File: config.mk
export PLATFORM = asap7
export DESIGN_NAME = multicycle_ctrl_fsm
export DESIGN_NICKNAME = d
export VERILOG_FILES = /design/src/rtl/multicycle_ctrl_fsm.sv
export SDC_FILE = /design/constraint.sdc
export NUM_CORES = 1
export LEC_CHECK = 0
export BUFFER_PORTS_ARGS = -buffer_cell BUFx2_ASAP7_75t_R
export CAP_MARGIN = 20
export CORE_MARGIN = 1
export CORE_UTILIZATION = 35
export CORNER = TC
export DETAILED_ROUTE_END_ITERATION = 6
export GPL_TIMING_DRIVEN = 0
export PLACE_DENSITY_LB_ADDON = 0.12
export SLEW_MARGIN = 5
export SYNTH_ARGS = -nofsm -noshare
export SYNTH_HDL_FRONTEND = slang
export SYNTH_SLANG_ARGS = --single-unit
File: constraint.sdc
# times in ps, capacitances in fF
create_clock -name clk -period 310 [get_ports clk]
set_clock_uncertainty 15 [all_clocks]
set_input_delay 15.5 -clock clk [delete_from_list [all_inputs] [get_ports clk]]
set_output_delay 15.5 -clock clk [all_outputs]
set_load 3 [all_outputs]
File: src/rtl/multicycle_ctrl_fsm.sv
// Multicycle control FSM for the shared-ALU, single-memory datapath.
// Covers R-type, ADDI, LW, SW, BEQ/BNE/BLEZ/BGTZ and J, with memory stall/timeout and a trap state.
module multicycle_ctrl_fsm #(
  parameter bit MEM_WAIT  = 1'b1,
  parameter int TIMEOUT_W = 4
) (
  input  logic       clk,
  input  logic       reset,
  input  logic [5:0] opCode,
  input  logic       zero,
  input  logic       neg,
  input  logic       mem_ready,
  output logic [1:0] ALUOp,
  output logic       ALUSrcA,
  output logic [1:0] ALUSrcB,
  output logic [1:0] PCSource,
  output logic       PCWrite,
  output logic       IorD,
  output logic       MemRead,
  output logic       MemWrite,
  output logic       IRWrite,
  output logic       MemtoReg,
  output logic       RegDst,
  output logic       RegWrite,
  output logic       illegal,
  output logic       bus_err,
  output logic [3:0] state
);

  typedef enum logic [3:0] {
    S_FETCH    = 4'd0,
    S_DECODE   = 4'd1,
    S_MEM_ADDR = 4'd2,
    S_MEM_RD   = 4'd3,
    S_MEM_WB   = 4'd4,
    S_MEM_WR   = 4'd5,
    S_EXEC_R   = 4'd6,
    S_EXEC_I   = 4'd7,
    S_ALU_WB   = 4'd8,
    S_BRANCH   = 4'd9,
    S_JUMP     = 4'd10,
    S_TRAP     = 4'd11
  } state_t;

  localparam logic [5:0] OP_RTYPE = 6'b000000;
  localparam logic [5:0] OP_ADDI  = 6'b001000;
  localparam logic [5:0] OP_LW    = 6'b100011;
  localparam logic [5:0] OP_SW    = 6'b101011;
  localparam logic [5:0] OP_J     = 6'b000010;

  // Last stalled cycle before timeout: the count of stalls already seen equals 2^TIMEOUT_W-2.
  localparam logic [TIMEOUT_W-1:0] WAIT_LAST = {{(TIMEOUT_W-1){1'b1}}, 1'b0};

  state_t               state_q;
  state_t               decode_next;
  logic [TIMEOUT_W-1:0] wait_cnt;
  logic                 illegal_q;
  logic                 bus_err_q;
  logic                 in_mem;
  logic                 mem_done;
  logic                 stall;
  logic                 timeout;
  logic                 branch_taken;

  // Memory handshake: the request (MemRead/MemWrite) is held every cycle of a memory
  // state; the access completes in the cycle mem_ready=1 (or at once when MEM_WAIT=0).
  assign in_mem   = (state_q == S_FETCH) || (state_q == S_MEM_RD) || (state_q == S_MEM_WR);
  assign mem_done = !MEM_WAIT || mem_ready;
  assign stall    = MEM_WAIT && in_mem && !mem_ready;
  assign timeout  = stall && (wait_cnt == WAIT_LAST);

  always_comb begin
    decode_next = S_TRAP;
    case (opCode)
      OP_RTYPE:                         decode_next = S_EXEC_R;
      OP_ADDI:                          decode_next = S_EXEC_I;
      OP_LW, OP_SW:                     decode_next = S_MEM_ADDR;
      6'b000100, 6'b000101,
      6'b000110, 6'b000111:             decode_next = S_BRANCH;
      OP_J:                             decode_next = S_JUMP;
      default:                          decode_next = S_TRAP;
    endcase
  end

  // opCode[1:0] selects BEQ, BNE, BLEZ, BGTZ in that order.
  always_comb begin
    branch_taken = 1'b0;
    case (opCode[1:0])
      2'b00:   branch_taken = zero;
      2'b01:   branch_taken = !zero;
      2'b10:   branch_taken = zero || neg;
      default: branch_taken = !zero && !neg;
    endcase
  end

  always_ff @(posedge clk) begin
    if (!reset) begin
      state_q   <= S_FETCH;
      wait_cnt  <= '0;
      illegal_q <= 1'b0;
      bus_err_q <= 1'b0;
    end else if (timeout) begin
      state_q   <= S_TRAP;
      wait_cnt  <= '0;
      bus_err_q <= 1'b1;
    end else begin
      // A stall never changes state, so clearing on non-stall also clears on every transition.
      wait_cnt <= stall ? wait_cnt + 1'b1 : '0;
      case (state_q)
        S_FETCH:    if (mem_done) state_q <= S_DECODE;
        S_DECODE: begin
          state_q <= decode_next;
          if (decode_next == S_TRAP) illegal_q <= 1'b1;
        end
        S_EXEC_R,
        S_EXEC_I:   state_q <= S_ALU_WB;
        S_MEM_ADDR: state_q <= (opCode == OP_LW) ? S_MEM_RD : S_MEM_WR;
        S_MEM_RD:   if (mem_done) state_q <= S_MEM_WB;
        S_MEM_WR:   if (mem_done) state_q <= S_FETCH;
        S_ALU_WB,
        S_MEM_WB,
        S_BRANCH,
        S_JUMP:     state_q <= S_FETCH;
        default:    state_q <= S_TRAP;
      endcase
    end
  end

  always_comb begin
    ALUOp    = 2'b00;
    ALUSrcA  = 1'b0;
    ALUSrcB  = 2'b00;
    PCSource = 2'b00;
    PCWrite  = 1'b0;
    IorD     = 1'b0;
    MemRead  = 1'b0;
    MemWrite = 1'b0;
    IRWrite  = 1'b0;
    MemtoReg = 1'b0;
    RegDst   = 1'b0;
    RegWrite = 1'b0;
    if (reset) begin
      case (state_q)
        S_FETCH: begin
          MemRead = 1'b1;
          ALUSrcB = 2'b01;
          IRWrite = mem_done;
          PCWrite = mem_done;
        end
        S_DECODE: ALUSrcB = 2'b11;
        S_MEM_ADDR, S_EXEC_I: begin
          ALUSrcA = 1'b1;
          ALUSrcB = 2'b10;
        end
        S_MEM_RD: begin
          IorD    = 1'b1;
          MemRead = 1'b1;
        end
        S_MEM_WB: begin
          RegWrite = 1'b1;
          MemtoReg = 1'b1;
        end
        S_MEM_WR: begin
          IorD     = 1'b1;
          MemWrite = 1'b1;
        end
        S_EXEC_R: begin
          ALUSrcA = 1'b1;
          ALUOp   = 2'b10;
        end
        S_ALU_WB: begin
          // Keep the execute-stage ALU setup so the result stays valid during write-back.
          RegWrite = 1'b1;
          ALUSrcA  = 1'b1;
          RegDst   = (opCode == OP_RTYPE);
          if (opCode == OP_RTYPE) ALUOp = 2'b10;
          else                    ALUSrcB = 2'b10;
        end
        S_BRANCH: begin
          ALUSrcA  = 1'b1;
          ALUOp    = 2'b01;
          PCSource = 2'b01;
          PCWrite  = branch_taken;
        end
        S_JUMP: begin
          PCSource = 2'b10;
          PCWrite  = 1'b1;
        end
        default: ;
      endcase
    end
  end

  assign illegal = reset && illegal_q;
  assign bus_err = reset && bus_err_q;
  assign state   = reset ? state_q : S_FETCH;

endmodule
==> results of run 1 <==
==> final cells by class <==
class / count / area (um^2) / area share, %
plain buffers: 9 / 0.919 / 5.30
clock buffers: 3 / 0.219 / 1.26
inverters: 11 / 0.510 / 2.95
multi-input cells: 89 / 9.29 / 53.6
flip-flops and latches: 10 / 2.92 / 16.8
well taps: 44 / 1.28 / 7.41
repair buffers: 30 / 2.19 / 12.6
==> worst max-delay path by stage <==
stage,to,slack (ps),cells past startpoint
finish,ALUSrcB[1],13,6
global route,ALUSrcB[1],2,6
CTS,ALUSrcA,12,5
detailed placement,ALUSrcA,56,5
global placement,ALUSrcA,56,5
floorplan,wait_cnt[2]$_SDFF_PP0_,82,4
==> flip-flops by register name (all words and copies together), names as in the netlist <==
name       cells
wait_cnt       4
state_q        4
illegal_q      1
bus_err_q      1
==> kinds of logic after synthesis <==
logic type	synth area share (%)
flip-flops	21.4
XOR/XNOR	4.71
buffers and inverters	10.5
AO/OA/AOI/OAI	25.8
AND/OR/NAND/NOR	37.6
==> cells in the final DEF (no fill, tap or decap), types with 3 or more instances in the layout <==
cell type,count
BUFx2_ASAP7_75t_R,36
AND3x1_ASAP7_75t_R,13
AO21x1_ASAP7_75t_R,13
INVx1_ASAP7_75t_R,10
DFFHQNx1_ASAP7_75t_R,10
AND2x2_ASAP7_75t_R,9
NOR2x1_ASAP7_75t_R,7
AND4x1_ASAP7_75t_R,7
OA211x2_ASAP7_75t_R,6
OR3x1_ASAP7_75t_R,4
XOR2x2_ASAP7_75t_R,3
OR4x1_ASAP7_75t_R,3
==> report_power, final <==
group	total (W)	internal, W	switching, W	leakage (nW)
clock network	0.0000213	0.00000995	0.0000114	0.205
registers	0.0000660	0.0000569	0.00000911	2.23
logic	0.000216	0.000103	0.000114	13.2
total	0.000304	0.000169	0.000134	15.7
==> layer usage <==
layer	vias up	share of wire, %	wire (um)
M5	0	4.8	15
M3	55	49	153
M2	636	40	124
M6	0	0	0
M1	501	-	-
M4	18	6.1	19
M7	-	0	0
==> through the flow <==
stage	total power, W	instance area, um^2	worst slack [ps]
3_3_place_gp	0.000283	17.0	56.2
5_1_grt	0.000316	17.3	2.34
6_report	0.000304	17.3	12.8
4_1_cts	0.000305	17.3	12.3
2_1_floorplan	0.000243	13.6	81.8
3_5_place_dp	0.000284	17.0	56.1
==> critical path: stages, from the launching register on <==
cell	delay (ps)
DFFHQNx1_ASAP7_75t_R	74
BUFx2_ASAP7_75t_R	44
NOR2x1_ASAP7_75t_R	23
NOR2x1_ASAP7_75t_R	12
AO22x1_ASAP7_75t_R	27
OA21x2_ASAP7_75t_R	24
BUFx2_ASAP7_75t_R	23
==> repair_timing <==
item	4_1_cts	5_1_grt
setup endpoints to repair	0	0
endpoints found under the hold margin	1	0
hold buffers	1	0
setup buffers	0	0
==> impl_results.md, run 1 <==
- Clock latency on the worst-skew pair: approximately 38 ps
- Cell count of the worst hold path: 4
- First element of the critical path: state_q[1]$_SDFFE_PN0P_
- Min Tclk post-route: approximately 300 ps
- Cell Count Post-Placement: ~190
- Final clock period utilization by the worst path: between 90 and 100%
- Count of input and output buffers: 29
- TritonCTS Buffers: 3
- Initial core utilization: between 30 and 40%
- Maximum clock frequency: 3360 MHz
- Critical path required time: about 280 ps
- Placement row count: 22
- Wire length of the first global-routing pass: about 510 um
- Fraction of registers with async set/reset: 0%
- Die X-Extent: between 8 and 9 um
- Number of detailed-route iterations in the first pass: 3
- Hold Path Origin: reset
- Final antenna diode count: 0
- I/O pin cnt: 32
- Setup TNS: 0 ps
- Post-CTS Resized: 0
- Result of the run: completed
- M4 routing resource usage after global routing: about 2.1%
- Area delta synth->final: 27.1%
- Cell variety after synth: 35
- Maximum number of pins on one net before global-route repair: 11
- Total overflow reported by the global router: 0
- H-Tree Depth: 1
- RePlAce Congestion: 0.479
- P_leak: between 15 and 20 nW
- Global router's overall resource usage: approximately 5.8%
- CP Class: register to output pin
- Syn avg cell area: 0.115 um^2
- Worst Reg2Reg Path Length in Cells: 4
- GR Util M3: about 11%
- # fillers: between 200 and 250
- Non-Filler Instances: just under 200
- Number of global-route vias before repair: between 1000 and 1500
- Antenna violation net count after detailed routing: 0
- Origin of the critical flop-to-flop path: state_q[1]$_SDFFE_PN0P_
- M2 track utilization from global routing: between 10% and 20%
- Top post-synthesis cells by area: DFFHQNx1_ASAP7_75t_R, AND3x1_ASAP7_75t_R, AO21x1_ASAP7_75t_R, AND2x2_ASAP7_75t_R, AND4x1_ASAP7_75t_R
- Fraction of layout instances using a drive strength above 1: 47.4%
- Sequential area share after synthesis: 21.4%
- Core region area: ~37 um^2
- Area of the die: roughly 68 um^2
- Tightest Hold Check Type: primary input to register
- Highest-utilization routing layer at the global route stage: M2
- Worst supply voltage drop on vdd: between 3000 and 4000 uV
- Commonest cells post-synth: AND3x1_ASAP7_75t_R, AO21x1_ASAP7_75t_R, DFFHQNx1_ASAP7_75t_R, INVx1_ASAP7_75t_R, AND2x2_ASAP7_75t_R
- Primary flip-flop cell chosen by synthesis mapping: DFFHQNx1_ASAP7_75t_R
- Layout Nets: 165
- Initial DRC count: 35
- Relative slew margins: around four fifths
- Highest fanout seen on the critical path: 10
- Type of element capturing the critical path: output pin
- Post-DR vias/cell: about 6
- Nets in the synthesized netlist: 130
- Capture point of the worst reg-to-reg path: wait_cnt[2]$_SDFF_PP0_
- Number of remaining DRC errors: 0
- Kind of start point of the critical path: register
- Share of the core filled with cells in the final layout: between 40% and 50%
- Share of Yosys cell area claimed by the top area cell type: 21.4%
- Count of max-cap constraint violations: 0
- Synth Warn #: 1
- Chip Height: slightly above 8 um
- Hold endpoint: bus_err_q$_SDFFE_PN0P_
- Buffer type at the clock tree root: BUFx2_ASAP7_75t_R
- Max Root-Sink Buffers: 2
- Register clock-pin slew on the reported worst setup and hold paths: between 15 and 20 ps
- Detailed-route wire length per cell: roughly 1.6 um
- Mapped cell area: ~14 um^2
- Number of hold violations in the final report: 0
- Final-layout worst hold slack: between 10 and 15 ps
- Final slew viol count: 0
- Tightest Pin Transition: about 62 ps
- Unrepaired setup endpoints after global routing: no
- Aggregate routed wire length: roughly 310 um
- Clock tree from TritonCTS: done
- Routed vias: 1210
- Flop-to-flop setup slack: 71 ps
- Power per standard cell area: ~18000 nW/um^2
- Setup-violating endpoint count in the final report: 0
- Number of clock sinks: 10
- Data arrival time of the critical path: ~270 ps
- Post-synthesis cell type with the largest combined area: DFFHQNx1_ASAP7_75t_R
- Count of state elements after synthesis: 10
- Syn Inst Count: roughly 120
- HPWL after detailed placement: ~260 um
Power figures use the tool's default switching activity.
==> run 2, diff against run 1 <==
--- a/config.mk
+++ b/config.mk
@@ -7,6 +7,8 @@
 export LEC_CHECK = 0
 export BUFFER_PORTS_ARGS = -buffer_cell BUFx2_ASAP7_75t_R
 export CAP_MARGIN = 20
+export CELL_PAD_IN_SITES_DETAIL_PLACEMENT = 0
+export CELL_PAD_IN_SITES_GLOBAL_PLACEMENT = 1
 export CORE_MARGIN = 1
 export CORE_UTILIZATION = 35
 export CORNER = TC
==> impl_results.md, run 2 (synthesis gave the netlist of run 1 again) <==
- Top library cells by usage in the layout, fill and taps aside: BUFx2_ASAP7_75t_R, AND3x1_ASAP7_75t_R, AO21x1_ASAP7_75t_R, INVx1_ASAP7_75t_R, DFFHQNx1_ASAP7_75t_R
- Commonest non-fill, non-tap cell in the layout: BUFx2_ASAP7_75t_R
- Core region area: 36.9 um^2
- Antenna violation net count after detailed routing: 0
- I/O pin cnt: 32
- Setup slack after layout: approximately 14 ps
- RePlAce Congestion: roughly 0.47
- Chip Height: 8.24 um
- Result of the run: completed
- Post-CTS Resized: 0
- Critical path required time: approximately 280 ps
- Unrepaired setup endpoints after global routing: no
- Count of max-cap constraint violations: 0
- Fraction of layout instances using a drive strength above 1: a little under half
- Aggregate routed wire length: ~310 um
- Number of hold violations in the final report: 0
- Worst supply voltage drop on vdd: around 3300 uV
- Wire length of the first global-routing pass: roughly 520 um
- Final slew viol count: 0
- Data arrival time of the critical path: between 200 and 300 ps
- Register clock-pin slew on the reported worst setup and hold paths: 18 ps
- CP delay by family, top: flip-flops
- Final-layout worst hold slack: 12.2 ps
- Layout Nets: between 150 and 200
- Placement row count: 22
- Setup TNS: 0 ps
- Die X-Extent: about 8 um
- Power per standard cell area: between 15000 and 20000 nW/um^2
- Clock latency on the worst-skew pair: slightly below 40 ps
- Final clock period utilization by the worst path: 95.5%
- H-Tree Depth: 1
- Total overflow reported by the global router: 0
- Count of input and output buffers: 29
- Post-DR vias/cell: 6.07
- Global router's overall resource usage: slightly below 6%
- Tightest Hold Check Type: primary input to register
- HPWL after detailed placement: roughly 250 um
- Area delta synth->final: 27.1%
- Buffer type at the clock tree root: BUFx2_ASAP7_75t_R
- Max Root-Sink Buffers: 2
- Setup-violating endpoint count in the final report: 0
- CP Class: register to output pin
- Min Tclk post-route: roughly 300 ps
- Worst path bufs/invs: 2
- Highest fanout seen on the critical path: 10
- Kind of start point of the critical path: register
- Detailed-route wire length per cell: 1.59 um
- Critical Path Max Stage Delay: 75 ps
- Maximum number of pins on one net before global-route repair: 11
- Routed vias: approximately 1200
- Cell Chain, Critical Path: BUFx2, NOR2x1, NOR2x1, AO22x1, OA21x2, BUFx2
- Tightest Pin Transition: just over 60 ps
- Relative slew margins: 80.9%
- M4 routed wirelength: 25 um
- Number of remaining DRC errors: 0
- Share of the core filled with cells in the final layout: about 47%
- Maximum clock frequency: ~3400 MHz
- TritonCTS Buffers: 3
- Largest registers: state_q (4), wait_cnt (4)
- Number of global-route vias before repair: 1177
- Number of detailed-route iterations in the first pass: 4
- Final antenna diode count: 0
- Clock tree from TritonCTS: done
- M2 wire length: between 100 and 150 um
- M3 routed WL: between 100 and 150 um
- Area of the die: a little under 70 um^2
- Slowest CP cell: DFFHQNx1_ASAP7_75t_R
- P_leak: 15.7 nW
- Type of element capturing the critical path: output pin
- Number of clock sinks: 10
- Post-placement setup slack: 56.0 ps
- Initial DRC count: ~40
- Initial core utilization: 37.0%
-- run 2: cell counts in the layout (fill, tap and decap cells not counted) --
No cell type changed its count.
-- run 2: final timing paths --
check                           cells past startpoint                endpoint                     from  slack (ps)
worst max-delay path                                6              ALUSrcB[1]  state_q[1]$_SDFFE_PN0P_          14
worst min-delay path                                4  bus_err_q$_SDFFE_PN0P_                    reset          12
worst max register to register                      4  wait_cnt[2]$_SDFF_PP0_  state_q[1]$_SDFFE_PN0P_          71
worst min register to register                      1  bus_err_q$_SDFFE_PN0P_   bus_err_q$_SDFFE_PN0P_          40
-- run 2: where the power goes --
group | switching, W | internal, W
clock | 0.0000118 | 0.00000996
sequential | 0.00000899 | 0.0000568
combinational | 0.000113 | 0.000103
total | 0.000133 | 0.000169
-- run 2: cell type report --
cell class                 count  area, um^2
inverter                      11       0.510
clock buffer                   3       0.219
fill                         212        19.6
sequential                    10        2.92
buffer                         9       0.919
tap                           44        1.28
timing repair buffer          30        2.19
multi-input combinational     89        9.29
-- run 2: timing repair --
| action | in CTS | in global routing |
|---|---|---|
| setup endpoints to repair | 0 | 0 |
| hold endpoints to repair | 1 | 0 |
| setup buffers | 0 | 0 |
| hold buffers | 1 | 0 |
-- run 2: worst register-to-register path, stage delays in order, from the launching register on --
cell and delay [ps]:
DFFHQNx1_ASAP7_75t_R 75, XOR2x2_ASAP7_75t_R 47, AOI21x1_ASAP7_75t_R 19, NOR2x1_ASAP7_75t_R 29
AND5x1_ASAP7_75t_R 44
-- run 2: stage by stage --
step	total power, W	std cells	instance area [um^2]
2_1_floorplan	0.000243	119	13.6
3_5_place_dp	0.000284	192	17.0
4_1_cts	0.000305	196	17.3
5_1_grt	0.000316	196	17.3
3_3_place_gp	0.000284	192	17.0
6_report	0.000303	196	17.3
-- run 2: routing by layer --
| metal | part of all wire [%] | track usage (%) |
|---|---|---|
| M7 | 0 | 0 |
| M6 | 0 | 0 |
| M5 | 4.2 | 2.00 |
| M4 | 8.0 | 2.58 |
| M3 | 47 | 11.2 |
| M2 | 40 | 13.2 |
==> run 3, diff against run 2 <==
--- a/config.mk
+++ b/config.mk
@@ -5,6 +5,7 @@
 export SDC_FILE = /design/constraint.sdc
 export NUM_CORES = 1
 export LEC_CHECK = 0
+export ABC_AREA = 1
 export BUFFER_PORTS_ARGS = -buffer_cell BUFx2_ASAP7_75t_R
 export CAP_MARGIN = 20
 export CELL_PAD_IN_SITES_DETAIL_PLACEMENT = 0
==> impl_results.md, run 3 <==
- Result of the run: completed
- Number of clock sinks: 10
- M2 wire length: around 120 um
- Layout Nets: 183
- I/O pin cnt: 32
- Dominant cell by count in the synthesized netlist: NOR2x1_ASAP7_75t_R
- Final antenna diode count: 0
- Core region area: 39.9 um^2
- Fraction of registers with async set/reset: 0%
- Detailed-route wire length per cell: ~1.3 um
- Syn avg cell area: 0.112 um^2
- P_leak: about 17 nW
- Register clock-pin slew on the reported worst setup and hold paths: ~18 ps
- HPWL after detailed placement: roughly 240 um
- Number of global-route vias before repair: 1158
- Critical path required time: about 280 ps
- Number of remaining DRC errors: 0
- Worst supply voltage drop on vdd: about 3000 uV
- M4 routed wirelength: ~22 um
- Placement row count: 23
- CP Class: register to output pin
- Setup TNS: 0 ps
- Power per standard cell area: ~16000 nW/um^2
- Relative slew margins: around four fifths
- Maximum number of pins on one net before global-route repair: 11
- Mapped cell area: approximately 15 um^2
- Commonest cells post-synth: NOR2x1_ASAP7_75t_R, INVx1_ASAP7_75t_R, AOI21x1_ASAP7_75t_R, NAND2x1_ASAP7_75t_R
- Buffer type at the clock tree root: BUFx2_ASAP7_75t_R
- Total overflow reported by the global router: 0
- Kind of start point of the critical path: register
- Syn Inst Count: between 100 and 150
- Top library cells by usage in the layout, fill and taps aside: BUFx2_ASAP7_75t_R, NOR2x1_ASAP7_75t_R, INVx1_ASAP7_75t_R, AOI21x1_ASAP7_75t_R, NAND2x1_ASAP7_75t_R
- Primary flip-flop cell chosen by synthesis mapping: DFFHQNx1_ASAP7_75t_R
- Sequential area share after synthesis: approximately a fifth
- Largest registers: state_q (4), wait_cnt (4)
- Post-DR vias/cell: 5.26
- Share of the core filled with cells in the final layout: roughly 47%
- Number of hold violations in the final report: 0
- Maximum clock frequency: between 3000 and 4000 MHz
- Initial DRC count: 8
- Share of Yosys cell area claimed by the top area cell type: approximately a fifth
- TritonCTS Buffers: 3
- Min Tclk post-route: 287 ps
- Post-synthesis cell type with the largest combined area: DFFHQNx1_ASAP7_75t_R
- Commonest non-fill, non-tap cell in the layout: BUFx2_ASAP7_75t_R
- Parity-gate share of the synthesized area counting xor and xnor cells: 3.26%
- Antenna violation net count after detailed routing: 0
- Type of element capturing the critical path: output pin
- Tightest Pin Transition: 65.6 ps
- Synth Warn #: 1
- Final clock period utilization by the worst path: 92.7%
- Global router's overall resource usage: 5.33%
- Max Root-Sink Buffers: 2
- Data arrival time of the critical path: approximately 260 ps
- Initial core utilization: between 30% and 40%
- Area delta synth->final: 28.4%
- Count of state elements after synthesis: 10
- M3 routed WL: between 100 and 150 um
- Setup-violating endpoint count in the final report: 0
- Die X-Extent: 8.49 um
- Clock latency on the worst-skew pair: 39 ps
- Aggregate routed wire length: 281 um
- Number of detailed-route iterations in the first pass: 2
- Complex-gate fraction of the synthesized area: 20.4%
- Routed vias: 1137
- Dominant combinational cell family by area after synthesis: simple AND/OR/NAND/NOR gates
- Final slew viol count: 0
- Area of the die: 72.1 um^2
- Top post-synthesis cells by area: DFFHQNx1_ASAP7_75t_R, NOR2x1_ASAP7_75t_R, AOI21x1_ASAP7_75t_R, NAND2x1_ASAP7_75t_R, OAI21x1_ASAP7_75t_R
- Post-synthesis share of cell area spent on full adders, half adders and majority gates: 0%
- Tightest Hold Check Type: primary input to register
- # fillers: about 250
- Unrepaired setup endpoints after global routing: no
- RePlAce Congestion: ~0.48
- Wire length of the first global-routing pass: between 400 and 500 um
- Highest fanout seen on the critical path: 5
- Cell variety after synth: 25
- Post-CTS Hold Buffers: 0
- H-Tree Depth: 1
- Count of max-cap constraint violations: 0
- Count of input and output buffers: 31
- Simple-gate share of the synthesized area: 47.7%
- Fraction of layout instances using a drive strength above 1: 42.9%
- Nets in the synthesized netlist: 143
- Clock tree from TritonCTS: done
- Chip Height: between 8 and 9 um
==> run 3: cell types whose count changed in the layout (fill, tap and decap cells not counted), moves of 4 or more <==
cell,before,now
NAND2x2_ASAP7_75t_R,0,4
NOR2x1_ASAP7_75t_R,7,23
INVx1_ASAP7_75t_R,10,14
NAND3x1_ASAP7_75t_R,1,5
NAND2x1_ASAP7_75t_R,1,11
AOI21x1_ASAP7_75t_R,2,11
OAI21x1_ASAP7_75t_R,1,8
OA211x2_ASAP7_75t_R,6,1
AO21x1_ASAP7_75t_R,13,3
AND4x1_ASAP7_75t_R,7,0
==> run 3: metal layers <==
metal / global-route usage [%] / share of wire (%) / vias to the layer above
M6: 0 / 0 / 0
M7: 0 / 0 / -
M2: 11.7 / 41 / 579
M5: 1.75 / 5.7 / 0
M1: - / - / 498
M3: 10.2 / 45 / 39
M4: 2.38 / 7.8 / 21
==> run 3: area by class of cell <==
cell class | instances | area [um^2] | area share, %
multi-input combinational | 100 | 10.5 | 55.6
sequential | 10 | 2.93 | 15.5
timing repair buffer | 35 | 2.61 | 13.8
tap | 46 | 1.34 | 7.08
inverter | 17 | 0.802 | 4.23
buffer | 5 | 0.510 | 2.69
clock buffer | 3 | 0.219 | 1.15
==> run 3: kinds of logic after synthesis <==
logic type,count (synthesis)
xor gates and xnor gates,3
and+or+nand+nor,70
buffers and inverters,22
DFF,10
AOI/OAI and AO/OA,27
==> run 3: stage by stage <==
step / power (W) / hold WS [ps] / cell area, um^2 / setup slack, ps / cells
after floorplan: 0.000243 / 29.2 / 14.8 / 48.0 / 132
after global placement: 0.000276 / 40.4 / 18.4 / 30.4 / 209
after detailed placement: 0.000278 / 41.5 / 18.4 / 29.0 / 209
after CTS: 0.000299 / 11.3 / 18.6 / 7.21 / 212
after global routing: 0.000317 / 9.32 / 18.9 / 10.5 / 216
final: 0.000303 / 11.1 / 18.9 / 22.7 / 216
==> run 3: timing repair <==
action / in CTS / in global routing
gates resized for setup: 0 / 1
setup buffers: 0 / 4
endpoints found under the setup margin: 0 / 2
==> run 3: critical path, stage by stage (launching register included) <==
cell and delay [ps]:
DFFHQNx2_ASAP7_75t_R 68, AND2x4_ASAP7_75t_R 31, NAND2x1_ASAP7_75t_R 17, NOR2x1_ASAP7_75t_R 20, AOI21x1_ASAP7_75t_R 21, AO21x1_ASAP7_75t_R 24
OAI21x1_ASAP7_75t_R 11, BUFx2_ASAP7_75t_R 24
==> run 3: path summary, 6_finish.rpt <==
check / startpoint / end / slack (ps) / depth (start not counted)
min: opCode[3] / state_q[2]$_SDFFE_PP0P_ / 11 / 4
max reg2reg: state_q[3]$_SDFFE_PN0P_ / wait_cnt[0]$_SDFF_PP0_ / 31 / 8
min reg2reg: bus_err_q$_SDFFE_PN0P_ / bus_err_q$_SDFFE_PN0P_ / 41 / 1
max: state_q[2]$_SDFFE_PP0P_ / ALUSrcB[1] / 23 / 7
==> run 3: where the power goes <==
group / switching, W / leakage, nW / total, W / internal (W)
registers: 0.00000764 / 2.28 / 0.0000630 / 0.0000554
logic: 0.000127 / 14.6 / 0.000218 / 0.0000913
clock network: 0.0000120 / 0.205 / 0.0000219 / 0.00000995
total: 0.000147 / 17.1 / 0.000303 / 0.000157
